--- config.mk ---
export PLATFORM = ihp-sg13g2
export DESIGN_NAME = clk_ratio_detect
export DESIGN_NICKNAME = d
export VERILOG_FILES = /design/src/rtl/clk_ratio_pkg.sv /design/src/rtl/clk_ratio_detect_edge_detect.sv /design/src/rtl/clk_ratio_detect.sv
export SDC_FILE = /design/constraint.sdc
export NUM_CORES = 1
export LEC_CHECK = 0
export BUFFER_PORTS_ARGS = -buffer_cell sg13g2_buf_2
export CORE_MARGIN = 20
export CORE_UTILIZATION = 40
export DETAILED_ROUTE_END_ITERATION = 16
export HOLD_SLACK_MARGIN = 0.15
export PLACE_DENSITY = 0.6
export SYNTH_ARGS = -nofsm -noshare
export SYNTH_HDL_FRONTEND = slang
export SYNTH_SLANG_ARGS = --single-unit
--- constraint.sdc ---
create_clock -name clk_in -period 1.5 [get_ports clk_in]
set_input_delay 0.075 -clock clk_in [delete_from_list [all_inputs] [get_ports clk_in]]
set_output_delay 0.075 -clock clk_in [all_outputs]
set_load 0.05 [all_outputs]
--- src/rtl/clk_ratio_pkg.sv ---
// Shared constants for the divided-clock ratio detector: FSM state encoding
// and default widths.
package clk_ratio_pkg;

  localparam logic [1:0] ST_IDLE      = 2'd0;
  localparam logic [1:0] ST_WAIT_EDGE = 2'd1;
  localparam logic [1:0] ST_MEASURE   = 2'd2;
  localparam logic [1:0] ST_LOCKED    = 2'd3;

  localparam int DEF_CNT_W    = 8;
  localparam int DEF_LOCK_CNT = 4;
  // LOCK_CNT is at most 15, so a 4-bit streak counter always suffices.
  localparam int STK_W        = 4;

endpackage

--- src/rtl/clk_ratio_detect_edge_detect.sv ---
// Samples the divided clock and flags its rising edges. Defining
// CLK_RATIO_SYNC_EN adds a 2-flop synchronizer ahead of the sample flop.
module edge_detect (
  input  logic clk_i,
  input  logic rst_ni,
  input  logic div_i,
  output logic div_q_o,
  output logic rise_o
);

  logic samp_in;
  logic div_q;
  logic prev_q;

`ifdef CLK_RATIO_SYNC_EN
  logic sync1_q;
  logic sync2_q;

  always_ff @(posedge clk_i or negedge rst_ni) begin
    if (!rst_ni) begin
      sync1_q <= 1'b1;
      sync2_q <= 1'b1;
    end else begin
      sync1_q <= div_i;
      sync2_q <= sync1_q;
    end
  end

  assign samp_in = sync2_q;
`else
  assign samp_in = div_i;
`endif

  // Reset high so a div_i already high at reset release is not an edge.
  always_ff @(posedge clk_i or negedge rst_ni) begin
    if (!rst_ni) begin
      div_q  <= 1'b1;
      prev_q <= 1'b1;
    end else begin
      div_q  <= samp_in;
      prev_q <= div_q;
    end
  end

  assign div_q_o = div_q;
  assign rise_o  = div_q & ~prev_q;

endmodule

--- src/rtl/clk_ratio_detect.sv ---
// Measures period and high time of a divided clock in clk_in cycles, with
// lock and sticky timeout flags. CLK_RATIO_SYNC_EN enables input synchronizer.
module clk_ratio_detect
  import clk_ratio_pkg::*;
#(
  parameter int CNT_W    = DEF_CNT_W,
  parameter int LOCK_CNT = DEF_LOCK_CNT
) (
  input  logic             clk_in,
  input  logic             reset,
  input  logic             enable,
  input  logic             div_in,
  output logic [CNT_W-1:0] period,
  output logic [CNT_W-1:0] high_time,
  output logic             valid,
  output logic             locked,
  output logic             timeout,
  output logic [1:0]       state_dbg
);

  localparam logic [CNT_W-1:0] CNT_ONE  = CNT_W'(1);
  localparam logic [CNT_W-1:0] CNT_MAX  = '1;
  localparam logic [STK_W-1:0] STK_ONE  = STK_W'(1);
  localparam logic [STK_W-1:0] STK_LOCK = STK_W'(LOCK_CNT);

  logic             div_q;
  logic             rise;
  logic [1:0]       state_q, state_d;
  logic [CNT_W-1:0] cnt_q, cnt_d;
  logic [CNT_W-1:0] hcnt_q, hcnt_d;
  logic [STK_W-1:0] streak_q, streak_d;
  logic [CNT_W-1:0] period_q, period_d;
  logic [CNT_W-1:0] high_q, high_d;
  logic             valid_q, valid_d;
  logic             locked_q, locked_d;
  logic             timeout_q, timeout_d;
  logic             same_per;
  logic             cnt_max;
  logic             lock_hit;
  logic [STK_W-1:0] streak_nxt;

  edge_detect u_edge (
    .clk_i   (clk_in),
    .rst_ni  (reset),
    .div_i   (div_in),
    .div_q_o (div_q),
    .rise_o  (rise)
  );

  // streak_q == 0 marks the first measurement after WAIT_EDGE.
  assign same_per   = (streak_q != '0) && (cnt_q == period_q);
  assign streak_nxt = !same_per ? STK_ONE :
                      (streak_q == STK_LOCK) ? streak_q : streak_q + STK_ONE;
  assign lock_hit   = (streak_nxt == STK_LOCK);
  assign cnt_max    = (cnt_q == CNT_MAX);

  always_ff @(posedge clk_in or negedge reset) begin
    if (!reset) begin
      state_q   <= ST_IDLE;
      cnt_q     <= '0;
      hcnt_q    <= '0;
      streak_q  <= '0;
      period_q  <= '0;
      high_q    <= '0;
      valid_q   <= 1'b0;
      locked_q  <= 1'b0;
      timeout_q <= 1'b0;
    end else begin
      state_q   <= state_d;
      cnt_q     <= cnt_d;
      hcnt_q    <= hcnt_d;
      streak_q  <= streak_d;
      period_q  <= period_d;
      high_q    <= high_d;
      valid_q   <= valid_d;
      locked_q  <= locked_d;
      timeout_q <= timeout_d;
    end
  end

  always_comb begin
    state_d = state_q;
    case (state_q)
      ST_IDLE:      state_d = ST_WAIT_EDGE;
      ST_WAIT_EDGE: if (rise) state_d = ST_MEASURE;
      ST_MEASURE,
      ST_LOCKED: begin
        if (rise)         state_d = lock_hit ? ST_LOCKED : ST_MEASURE;
        else if (cnt_max) state_d = ST_WAIT_EDGE;
      end
      default:      state_d = ST_IDLE;
    endcase
    if (!enable) state_d = ST_IDLE;
  end

  // Disable outranks rise, and rise outranks timeout.
  always_comb begin
    cnt_d     = cnt_q;
    hcnt_d    = hcnt_q;
    streak_d  = streak_q;
    period_d  = period_q;
    high_d    = high_q;
    valid_d   = 1'b0;
    locked_d  = locked_q;
    timeout_d = timeout_q;
    if (!enable) begin
      cnt_d     = '0;
      hcnt_d    = '0;
      streak_d  = '0;
      locked_d  = 1'b0;
      timeout_d = 1'b0;
    end else begin
      case (state_q)
        ST_WAIT_EDGE: begin
          if (rise) begin
            cnt_d  = CNT_ONE;
            hcnt_d = CNT_ONE;
          end
        end
        ST_MEASURE,
        ST_LOCKED: begin
          if (rise) begin
            period_d  = cnt_q;
            high_d    = hcnt_q;
            valid_d   = 1'b1;
            timeout_d = 1'b0;
            streak_d  = streak_nxt;
            locked_d  = lock_hit;
            cnt_d     = CNT_ONE;
            hcnt_d    = CNT_ONE;
          end else if (cnt_max) begin
            timeout_d = 1'b1;
            locked_d  = 1'b0;
            streak_d  = '0;
            cnt_d     = '0;
            hcnt_d    = '0;
          end else begin
            cnt_d  = cnt_q + CNT_ONE;
            hcnt_d = hcnt_q + {{(CNT_W-1){1'b0}}, div_q};
          end
        end
        default: begin
          cnt_d  = '0;
          hcnt_d = '0;
        end
      endcase
    end
  end

  assign period    = period_q;
  assign high_time = high_q;
  assign valid     = valid_q;
  assign locked    = locked_q;
  assign timeout   = timeout_q;
  assign state_dbg = state_q;

endmodule

==> results_dict.tcl, run 1 <==
set metrics [dict create \
    cts-resized-gates 0 \
    fin_cells 245 \
    grt-ovfl-total 0 \
    fin_worst_skew_ns 0.00594 \
    dpl.hpwl_um 4410 \
    max_cap_viol_count 0 \
    crit_type "flip-flop to flip-flop" \
    synth_cells 199 \
    drv_fanout 0 \
    rows 25 \
    ant_nets 0 \
    nWellTaps 0 \
    syn_area_per_cell_um2 19.2 \
    numCtsBuffers 9 \
    clockBufferDepth 2 \
    io_buffers 24 \
    yosys-top-cells-count "dfrbpq_1 (43), o21ai_1 (19), mux2_1 (16)" \
    min_from "u_edge.div_q_o" \
    vdd_drop_max_mv 7.40 \
    status "finished clean" \
    die-area_um2 19000 \
    die_h_um 138 \
    whs_path_depth 0 \
    path_clk_slew_ns 0.05 \
    vias_per_cell 6.04 \
    coreArea_um2 9210 \
    setup_viol 0 \
    syn2layout_area_growth_pct 10.4 \
    holdPathEnd "u_edge.prev_q" \
    ys.warnings.count 1 \
    crit_start "cnt_q[0]" \
    r2r_slack_ns 0.26 \
    power_density_nw_per_um2 597 \
    drive_gt1_share_pct 17.1 \
    worst_r2r_startpoint "cnt_q[0]" \
    leakagePower_nw 328 \
    dp_worst_setup_slack_ns 0.244 \
    gr-usage-all-layers_pct 4.68 \
    synth_flop_cell "dfrbpq_1" \
    rsz0062_at_grt "false" \
    dr.pass1.iters 4 \
    antenna_found_initial 0 \
    worstSetupStartpointType "flip-flop" \
    grt_pass1_vias 1583 \
    clock_latency_ns 0.23 \
    yosysMostFrequentCell "dfrbpq_1" \
    nets 246 \
    grt_max_degree 9 \
    reg2reg_depth 5 \
    yosys.area.top_type "dfrbpq_1" \
    cts_tree "built" \
    syn-num-nets 203 \
    gp_congestion 0.498 \
    ys_seq_area_share_pct 55.0 \
    timing.final.ws_setup_ns 0.256 \
    grt_pass1_wl_um 9790 \
    finalSetupTns_ns 0 \
    fp.dieW_um 138 \
    postCtsSetupRepairBufs 0 \
    antennaDiodeCount 0 \
    cts_root_buffer "buf_4" \
    drv_slew 0 \
    worst_slew_pin_slew_ns 0.322 \
    crit_path_end_kind "flip-flop" \
    crit_path_max_fanout 8 \
    crit_required_ns 1.60 \
    synth_top_area_share_pct 55.0 \
    fin_crit_sh_pct 83.0 \
    htreeDepth 3 \
    clock_sinks 43 \
    cts_hold_buffers 3 \
    ys_ff_latch 43 \
    worstPathArrival_ns 1.34 \
    routed_wl_um 6010 \
    synth_cell_types 33 \
    placed_cells 228 \
    rr_endpoint "state_dbg[0]" \
    start_util_pct 41.6 \
    hold_class "flip-flop to flip-flop" \
    finalCriticalPeriod_ns 1.24 \
    hold_viol 0 \
    max_freq_mhz 804 \
    vias 1479 \
    slew_headroom_pct 87.2 \
    drc 0 \
    synth_area_leaders "dfrbpq_1 (55%), mux2_1 (7.6%), xnor2_1 (5.7%), o21ai_1 (4.5%), nand2_1 (2.8%)" \
    synthesis.area_um2 3830 \
    wl_per_cell_um 24.5 \
    io_pins 25 \
    drt_iter0_markers 112 \
]
-- cells in the final DEF, fill, tap and decap left out, drive strengths merged --
| cell type | instances |
|---|---|
| xnor2 | 15 |
| nand3 | 8 |
| a21oi | 5 |
| nand2b | 3 |
| nor4 | 2 |
| dlygate4sd3 | 3 |
| buf | 45 |
| and2 | 2 |
| nand3b | 4 |
| and4 | 1 |
| nor2 | 19 |
| a21o | 4 |
| and3 | 1 |
| o21ai | 19 |
| nor3 | 7 |
| mux2 | 17 |
| or2 | 3 |
| xor2 | 2 |
| inv | 13 |
| a22oi | 1 |
| nand4 | 7 |
| nand2 | 15 |
| nor2b | 3 |
| dfrbpq | 43 |
| a221oi | 2 |
| or3 | 1 |
-- worst max-delay path: stages, from the launching register on --
cell	delay, ns
dfrbpq_1	0.27
xnor2_1	0.14
nand4_1	0.19
nor2_2	0.19
nand3b_1	0.16
a221oi_1	0.16
-- cell families (layout without fill, tap and decap cells) --
group                  Yosys count  after routing  share of synthesized area [%]
flip-flops                      43             43                           55.0
buffers and inverters           15             61                           4.17
AO/OA/AOI/OAI                   31             31                           8.20
XOR/XNOR                        17             17                           6.45
multiplexers                    17             17                           8.10
AND/OR/NAND/NOR                 76             76                           18.1
-- layout make-up --
class                           instances  area [um2]
Inverter                                8        43.5
Fill cell                             553        4980
Timing Repair Buffer                   39         356
Clock buffer                            9         131
Sequential cell                        43        2110
Clock inverter                          5        27.2
Multi-Input combinational cell        141        1560
-- worst max path at each step --
stage                    to  slack, ns  depth (start not counted)
2_1_floorplan     hcnt_q[6]       0.33                          5
3_3_place_gp    streak_q[0]       0.28                          5
3_5_place_dp   state_dbg[0]       0.24                          5
4_1_cts        state_dbg[0]       0.23                          5
5_1_grt        state_dbg[0]       0.13                          4
6_report       state_dbg[0]       0.26                          5
-- power breakdown --
part	internal (mW)	switching, mW	total (mW)
registers	1.64	0.0446	1.68
logic	0.124	0.227	0.351
clock network	0.230	0.255	0.486
total	1.99	0.526	2.52
-- sequential cells by signal, summed over array words and instances, names as in the netlist --
name / count
cnt_q: 8
hcnt_q: 8
high_time: 8
locked: 1
period: 8
state_dbg: 2
streak_q: 4
timeout: 1
u_edge.div_q_o: 1
u_edge.prev_q: 1
valid: 1
-- routing by layer --
layer	up-vias	wire [um]	part of all wire, %	GRT usage, %
Metal2	660	3320	55	11.4
Metal5	-	0	0	0
Metal3	4	2670	44	7.74
Metal4	0	21	0.35	0
Metal1	815	-	-	-
-- stage by stage --
step,total power [mW],utilization [%],hold WS [ns],cell area (um2)
after floorplan,1.96,-,0.126,3830
after global placement,2.06,43.6,0.184,4020
after detailed placement,2.06,43.6,0.186,4020
after CTS,2.55,45.9,0.271,4230
after global routing,2.61,45.9,0.285,4230
final,2.52,45.9,0.267,4230
(Power assumes the default switching activity.)
==> run 2: changes to the inputs <==
==> constraint.sdc (replaced) <==
create_clock -name clk_in -period 1.15 [get_ports clk_in]
set_input_delay 0.0575 -clock clk_in [delete_from_list [all_inputs] [get_ports clk_in]]
set_output_delay 0.0575 -clock clk_in [all_outputs]
set_load 0.05 [all_outputs]
==> run 2 against run 1 <==
Effect of this change: clock skew hardly changed; first-iteration DRC count is 12% higher; utilization is 2.1 points higher; worst hold slack better by 0.0055 ns; die area stayed put; register-to-register slack worse by 0.25 ns; clock power is 31% higher; worst setup slack worse by 0.25 ns; final cell count is 7.8% higher; count of clock-buffer cells in the layout stayed put; power is 33% higher.
==> results_dict.tcl, run 2 (synthesis gave the netlist of run 1 again) <==
set metrics [dict create \
    path_clk_slew_ns 0.05 \
    antennaDiodeCount 0 \
    clkPwrFrac_pct 19.0 \
    grt_pass1_wl_um 10100 \
    worstPathArrival_ns 1.26 \
    stdcell_area_um2 4420 \
    grt_pass1_vias 1692 \
    die-area_um2 19000 \
    nets 265 \
    critical-path-slowest-cell "dfrbpq_1" \
    vias 1585 \
    crit_path_end_kind "flip-flop" \
    wl_per_cell_um 24.9 \
    die_h_um 138 \
    p_int_mw 2.64 \
    finalSetupTns_ns 0 \
    slew_headroom_pct 89.0 \
    ant_nets 0 \
    crit_type "flip-flop to flip-flop" \
    switching_power_mw 0.708 \
    placed_cell_area_um2 4150 \
    final_util_pct 48.0 \
    final_common_cell "dfrbpq_1" \
    grt-ovfl-total 0 \
    fill_cells 559 \
    power_density_nw_per_um2 758 \
    clock_latency_ns 0.23 \
    worst_r2r_startpoint "cnt_q[4]" \
    gp_congestion 0.492 \
    drv_fanout 0 \
    max_freq_mhz 877 \
    min_from "u_edge.div_q_o" \
    gr-usage-all-layers_pct 4.77 \
    setup_viol 0 \
    routed_wl_um 6560 \
    clock_sinks 43 \
    grt_max_degree 9 \
    worst_slew_pin_slew_ns 0.275 \
    nWellTaps 0 \
    drc 0 \
    crit_path_cell_trace "nand4_1, buf_4, nor2_2, o21ai_1, buf_2, nand3b_1, nand3_1" \
    coreArea_um2 9210 \
    finalCriticalPeriod_ns 1.14 \
    numCtsBuffers 9 \
    hold_class "flip-flop to flip-flop" \
    worstSetupStartpointType "flip-flop" \
    io_pins 25 \
    sequentialPowerShare_pct 65.8 \
    start_util_pct 41.6 \
    cts_tree "built" \
    htreeDepth 3 \
    status "finished clean" \
    fp.dieW_um 138 \
    antenna_found_initial 0 \
    crit_start "cnt_q[4]" \
    drive_gt1_share_pct 20.5 \
    leakagePower_nw 316 \
    fin_crit_sh_pct 99.2 \
    clockBufferDepth 2 \
    final_cell_mix "dfrbpq_1 (39), buf_2 (30), buf_1 (22)" \
    syn2layout_area_growth_pct 15.5 \
    combPwrFrac_pct 15.2 \
    crit_path_max_fanout 5 \
    drt_iter0_markers 125 \
    crit_required_ns 1.27 \
    vias_per_cell 6.00 \
    vdd_drop_max_mv 6.33 \
    max_cap_viol_count 0 \
    rows 25 \
    dr.pass1.iters 4 \
    netSwitchingFraction_pct 21.2 \
    cts_root_buffer "buf_4" \
    io_buffers 24 \
    hold_viol 0 \
    drv_slew 0 \
    dpl.hpwl_um 4740 \
    fin_worst_skew_ns 0.00643 \
    cp_slowest_stage_delay_ns 0.24 \
]
-- run 2: final timing paths --
path | depth (start not counted) | slack, ns | to
worst max-delay path | 7 | 0.01 | streak_q[2]
worst min-delay path | 0 | 0.27 | u_edge.prev_q
worst max register to register | 7 | 0.01 | streak_q[2]
worst min register to register | 0 | 0.27 | u_edge.prev_q
max in group asynchronous | 4 | 0.33 | period[1]
min in group asynchronous | 2 | 0.41 | high_time[3]
-- run 2: timing repair --
item / CTS / global route
hold endpoints to repair: 9 / 0
setup buffers: 0 / 5
hold buffers: 3 / 0
gates resized for setup: 0 / 6
setup endpoints to repair: 0 / 15
-- run 2: final cells by class --
cell class / count / area [um2] / area share, %
timing repair buffer: 58 / 543 / 12.3
clock inverter: 5 / 27.2 / 0.616
inverter: 8 / 43.5 / 0.985
sequential: 43 / 2110 / 47.8
clock buffer: 9 / 131 / 2.96
multi-input combinational: 141 / 1560 / 35.3
-- run 2: per-stage QoR --
stage | power (mW) | hold slack (ns) | cells | setup slack [ns]
floorplan | 2.56 | 0.108 | 199 | 0.00873
global placement | 2.71 | 0.168 | 242 | 0.0559
detailed placement | 2.72 | 0.169 | 242 | 0.0430
CTS | 3.36 | 0.280 | 259 | 0.0234
global route | 3.47 | 0.276 | 264 | -0.0411
finish | 3.35 | 0.273 | 264 | 0.00955
-- run 2: power groups by stage --
stage / Clock, mW / Sequential, mW / Combinational, mW
floorplan: 0 / 2.31 / 0.243
global placement: 0 / 2.23 / 0.488
detailed placement: 0 / 2.23 / 0.490
CTS: 0.660 / 2.20 / 0.497
global route: 0.705 / 2.21 / 0.554
finish: 0.637 / 2.20 / 0.508
-- run 2: per-layer routing --
metal   global-route usage [%]  routed length, um  up-vias
Metal1                       -                  -      852
Metal2                    11.8               3580      707
Metal3                    7.76               2830       26
Metal4                       0                149        0
Metal5                       0                  0        -
-- run 2: worst max-delay path: cells and delay by family, from the launching register on --
family,cells,cell delay [ns]
simple gates,4,0.37
flops,1,0.24
compound gates,1,0.17
buf+inv,2,0.25
==> run 3: changes to the inputs <==
--- a/config.mk
+++ b/config.mk
@@ -6,6 +6,7 @@
 export NUM_CORES = 1
 export LEC_CHECK = 0
 export BUFFER_PORTS_ARGS = -buffer_cell sg13g2_buf_2
+export CORE_ASPECT_RATIO = 1.75
 export CORE_MARGIN = 20
 export CORE_UTILIZATION = 40
 export DETAILED_ROUTE_END_ITERATION = 16
==> run 3 against run 2 <==
Effect of this change: via count rose by 5.6%; highest routed layer unchanged; critical path type unchanged; first-iteration DRC count is 38% lower; critical path depth shrank 2; final cell count is 1.5% higher.
==> results_dict.tcl, run 3 (synthesis gave the netlist of run 1 again) <==
set metrics [dict create \
    status "finished clean" \
    grt_pass1_vias 1653 \
    stdcell_area_um2 4410 \
    grt_pass1_wl_um 10900 \
    vias_per_cell 6.24 \
    die_h_um 169 \
    routed_wl_um 6970 \
    io_buffers 24 \
    drt_iter0_markers 77 \
    reg2reg_depth 5 \
    whs_path_depth 0 \
    r2r_slack_ns 0.07 \
    hold_class "flip-flop to flip-flop" \
    nWellTaps 0 \
    die-area_um2 19300 \
    crit_buf_inv 1 \
    max_freq_mhz 926 \
    clock_latency_ns 0.23 \
    fin_worst_skew_ns 0.00443 \
    rows 33 \
    ant_nets 0 \
    rsz0062_at_grt "false" \
    finalSetupTns_ns 0 \
    crit_path_end_kind "flip-flop" \
    wl_per_cell_um 26.0 \
    worstPathArrival_ns 1.17 \
    htreeDepth 3 \
    hold_viol 0 \
    timing.hold.ws_ns 0.265 \
    power_density_nw_per_um2 762 \
    cts_root_buffer "buf_4" \
    path_clk_slew_ns 0.05 \
    worst_r2r_startpoint "cnt_q[3]" \
    fp.dieW_um 114 \
    cp_common_cell "nand4_1" \
    min_from "u_edge.div_q_o" \
    drc 0 \
    coreArea_um2 9160 \
    final_util_pct 48.1 \
    nets 269 \
    path_depth 5 \
    rr_endpoint "state_dbg[0]" \
    cp_slowest_stage_delay_ns 0.23 \
    final_cell_mix "dfrbpq_1 (39), buf_2 (31), buf_1 (28)" \
    fin_cells 268 \
    crit_path_cell_trace "nand4_1, buf_1, nor2_2, nand4_1, a221oi_1" \
    finalCriticalPeriod_ns 1.08 \
    drv_slew 0 \
    vias 1673 \
    p_total_mw 3.36 \
    start_util_pct 41.8 \
    antenna_found_initial 0 \
    vdd_drop_max_mv 5.59 \
    crit_path_max_fanout 4 \
    crit_family "simple AND/OR/NAND/NOR gates" \
    placed_cell_area_um2 4170 \
    gr-usage-all-layers_pct 5.41 \
    critical-path-slowest-cell "dfrbpq_1" \
    slew_headroom_pct 90.3 \
    grt_max_degree 9 \
    worst_slew_pin_slew_ns 0.243 \
    timing.final.ws_setup_ns 0.0705 \
    placed_cells 248 \
    dr.pass1.iters 4 \
    leakagePower_nw 311 \
    gp_congestion 0.477 \
    numCtsBuffers 9 \
    crit_required_ns 1.24 \
    fin_crit_sh_pct 93.9 \
    worstSetupStartpointType "flip-flop" \
    clockBufferDepth 2 \
    grt-ovfl-total 0 \
    dp_worst_setup_slack_ns 0.000854 \
    fill_cells 562 \
    crit_type "flip-flop to flip-flop" \
    max_cap_viol_count 0 \
    io_pins 25 \
    final_common_cell "dfrbpq_1" \
    dpl.hpwl_um 5320 \
    holdPathEnd "u_edge.prev_q" \
    drive_gt1_share_pct 19.4 \
    syn2layout_area_growth_pct 15.2 \
    cts_tree "built" \
    clock_sinks 43 \
    drv_fanout 0 \
    antennaDiodeCount 0 \
    setup_viol 0 \
]
==> run 3: timing repair <==
action	CTS	global route
hold endpoints to repair	5	0
setup buffers	0	3
gates cloned	0	0
hold buffers	3	0
resized for setup	1	2
pin swaps	1	3
endpoints found under the setup margin	3	16
==> run 3: final cells by class <==
class,instances,area (um2),area share (%)
inverter,8,43.5,0.987
multi-input combinational,141,1560,35.4
timing repair buffer,62,533,12.1
sequential,43,2110,47.9
clock inverter,5,27.2,0.617
clock buffer,9,131,2.96
==> run 3: worst max-delay path by stage <==
stage,to,start
after floorplan,state_dbg[0],period[1]
after global placement,streak_q[1],cnt_q[6]
after detailed placement,streak_q[1],cnt_q[6]
after CTS,state_dbg[0],cnt_q[4]
after global routing,streak_q[2],cnt_q[3]
final,state_dbg[0],cnt_q[3]
==> run 3: power by group <==
group	internal (mW)	switching, mW
Sequential	2.14	0.0526
Combinational	0.195	0.326
Clock	0.301	0.344
Total	2.64	0.722
==> run 3: worst reg2reg max path: stages, from the launching register on <==
cell	delay, ns
dfrbpq_1	0.23
nand4_1	0.15
buf_1	0.11
nor2_2	0.08
nand4_1	0.20
a221oi_1	0.17
==> run 3: layer usage <==
layer	vias to the layer above	routed length, um	track usage, %	share of wire (%)
Metal5	-	0	0	0
Metal4	0	294	0.147	4.2
Metal3	40	2610	7.16	37
Metal2	776	4070	15.2	58
Metal1	857	-	-	-
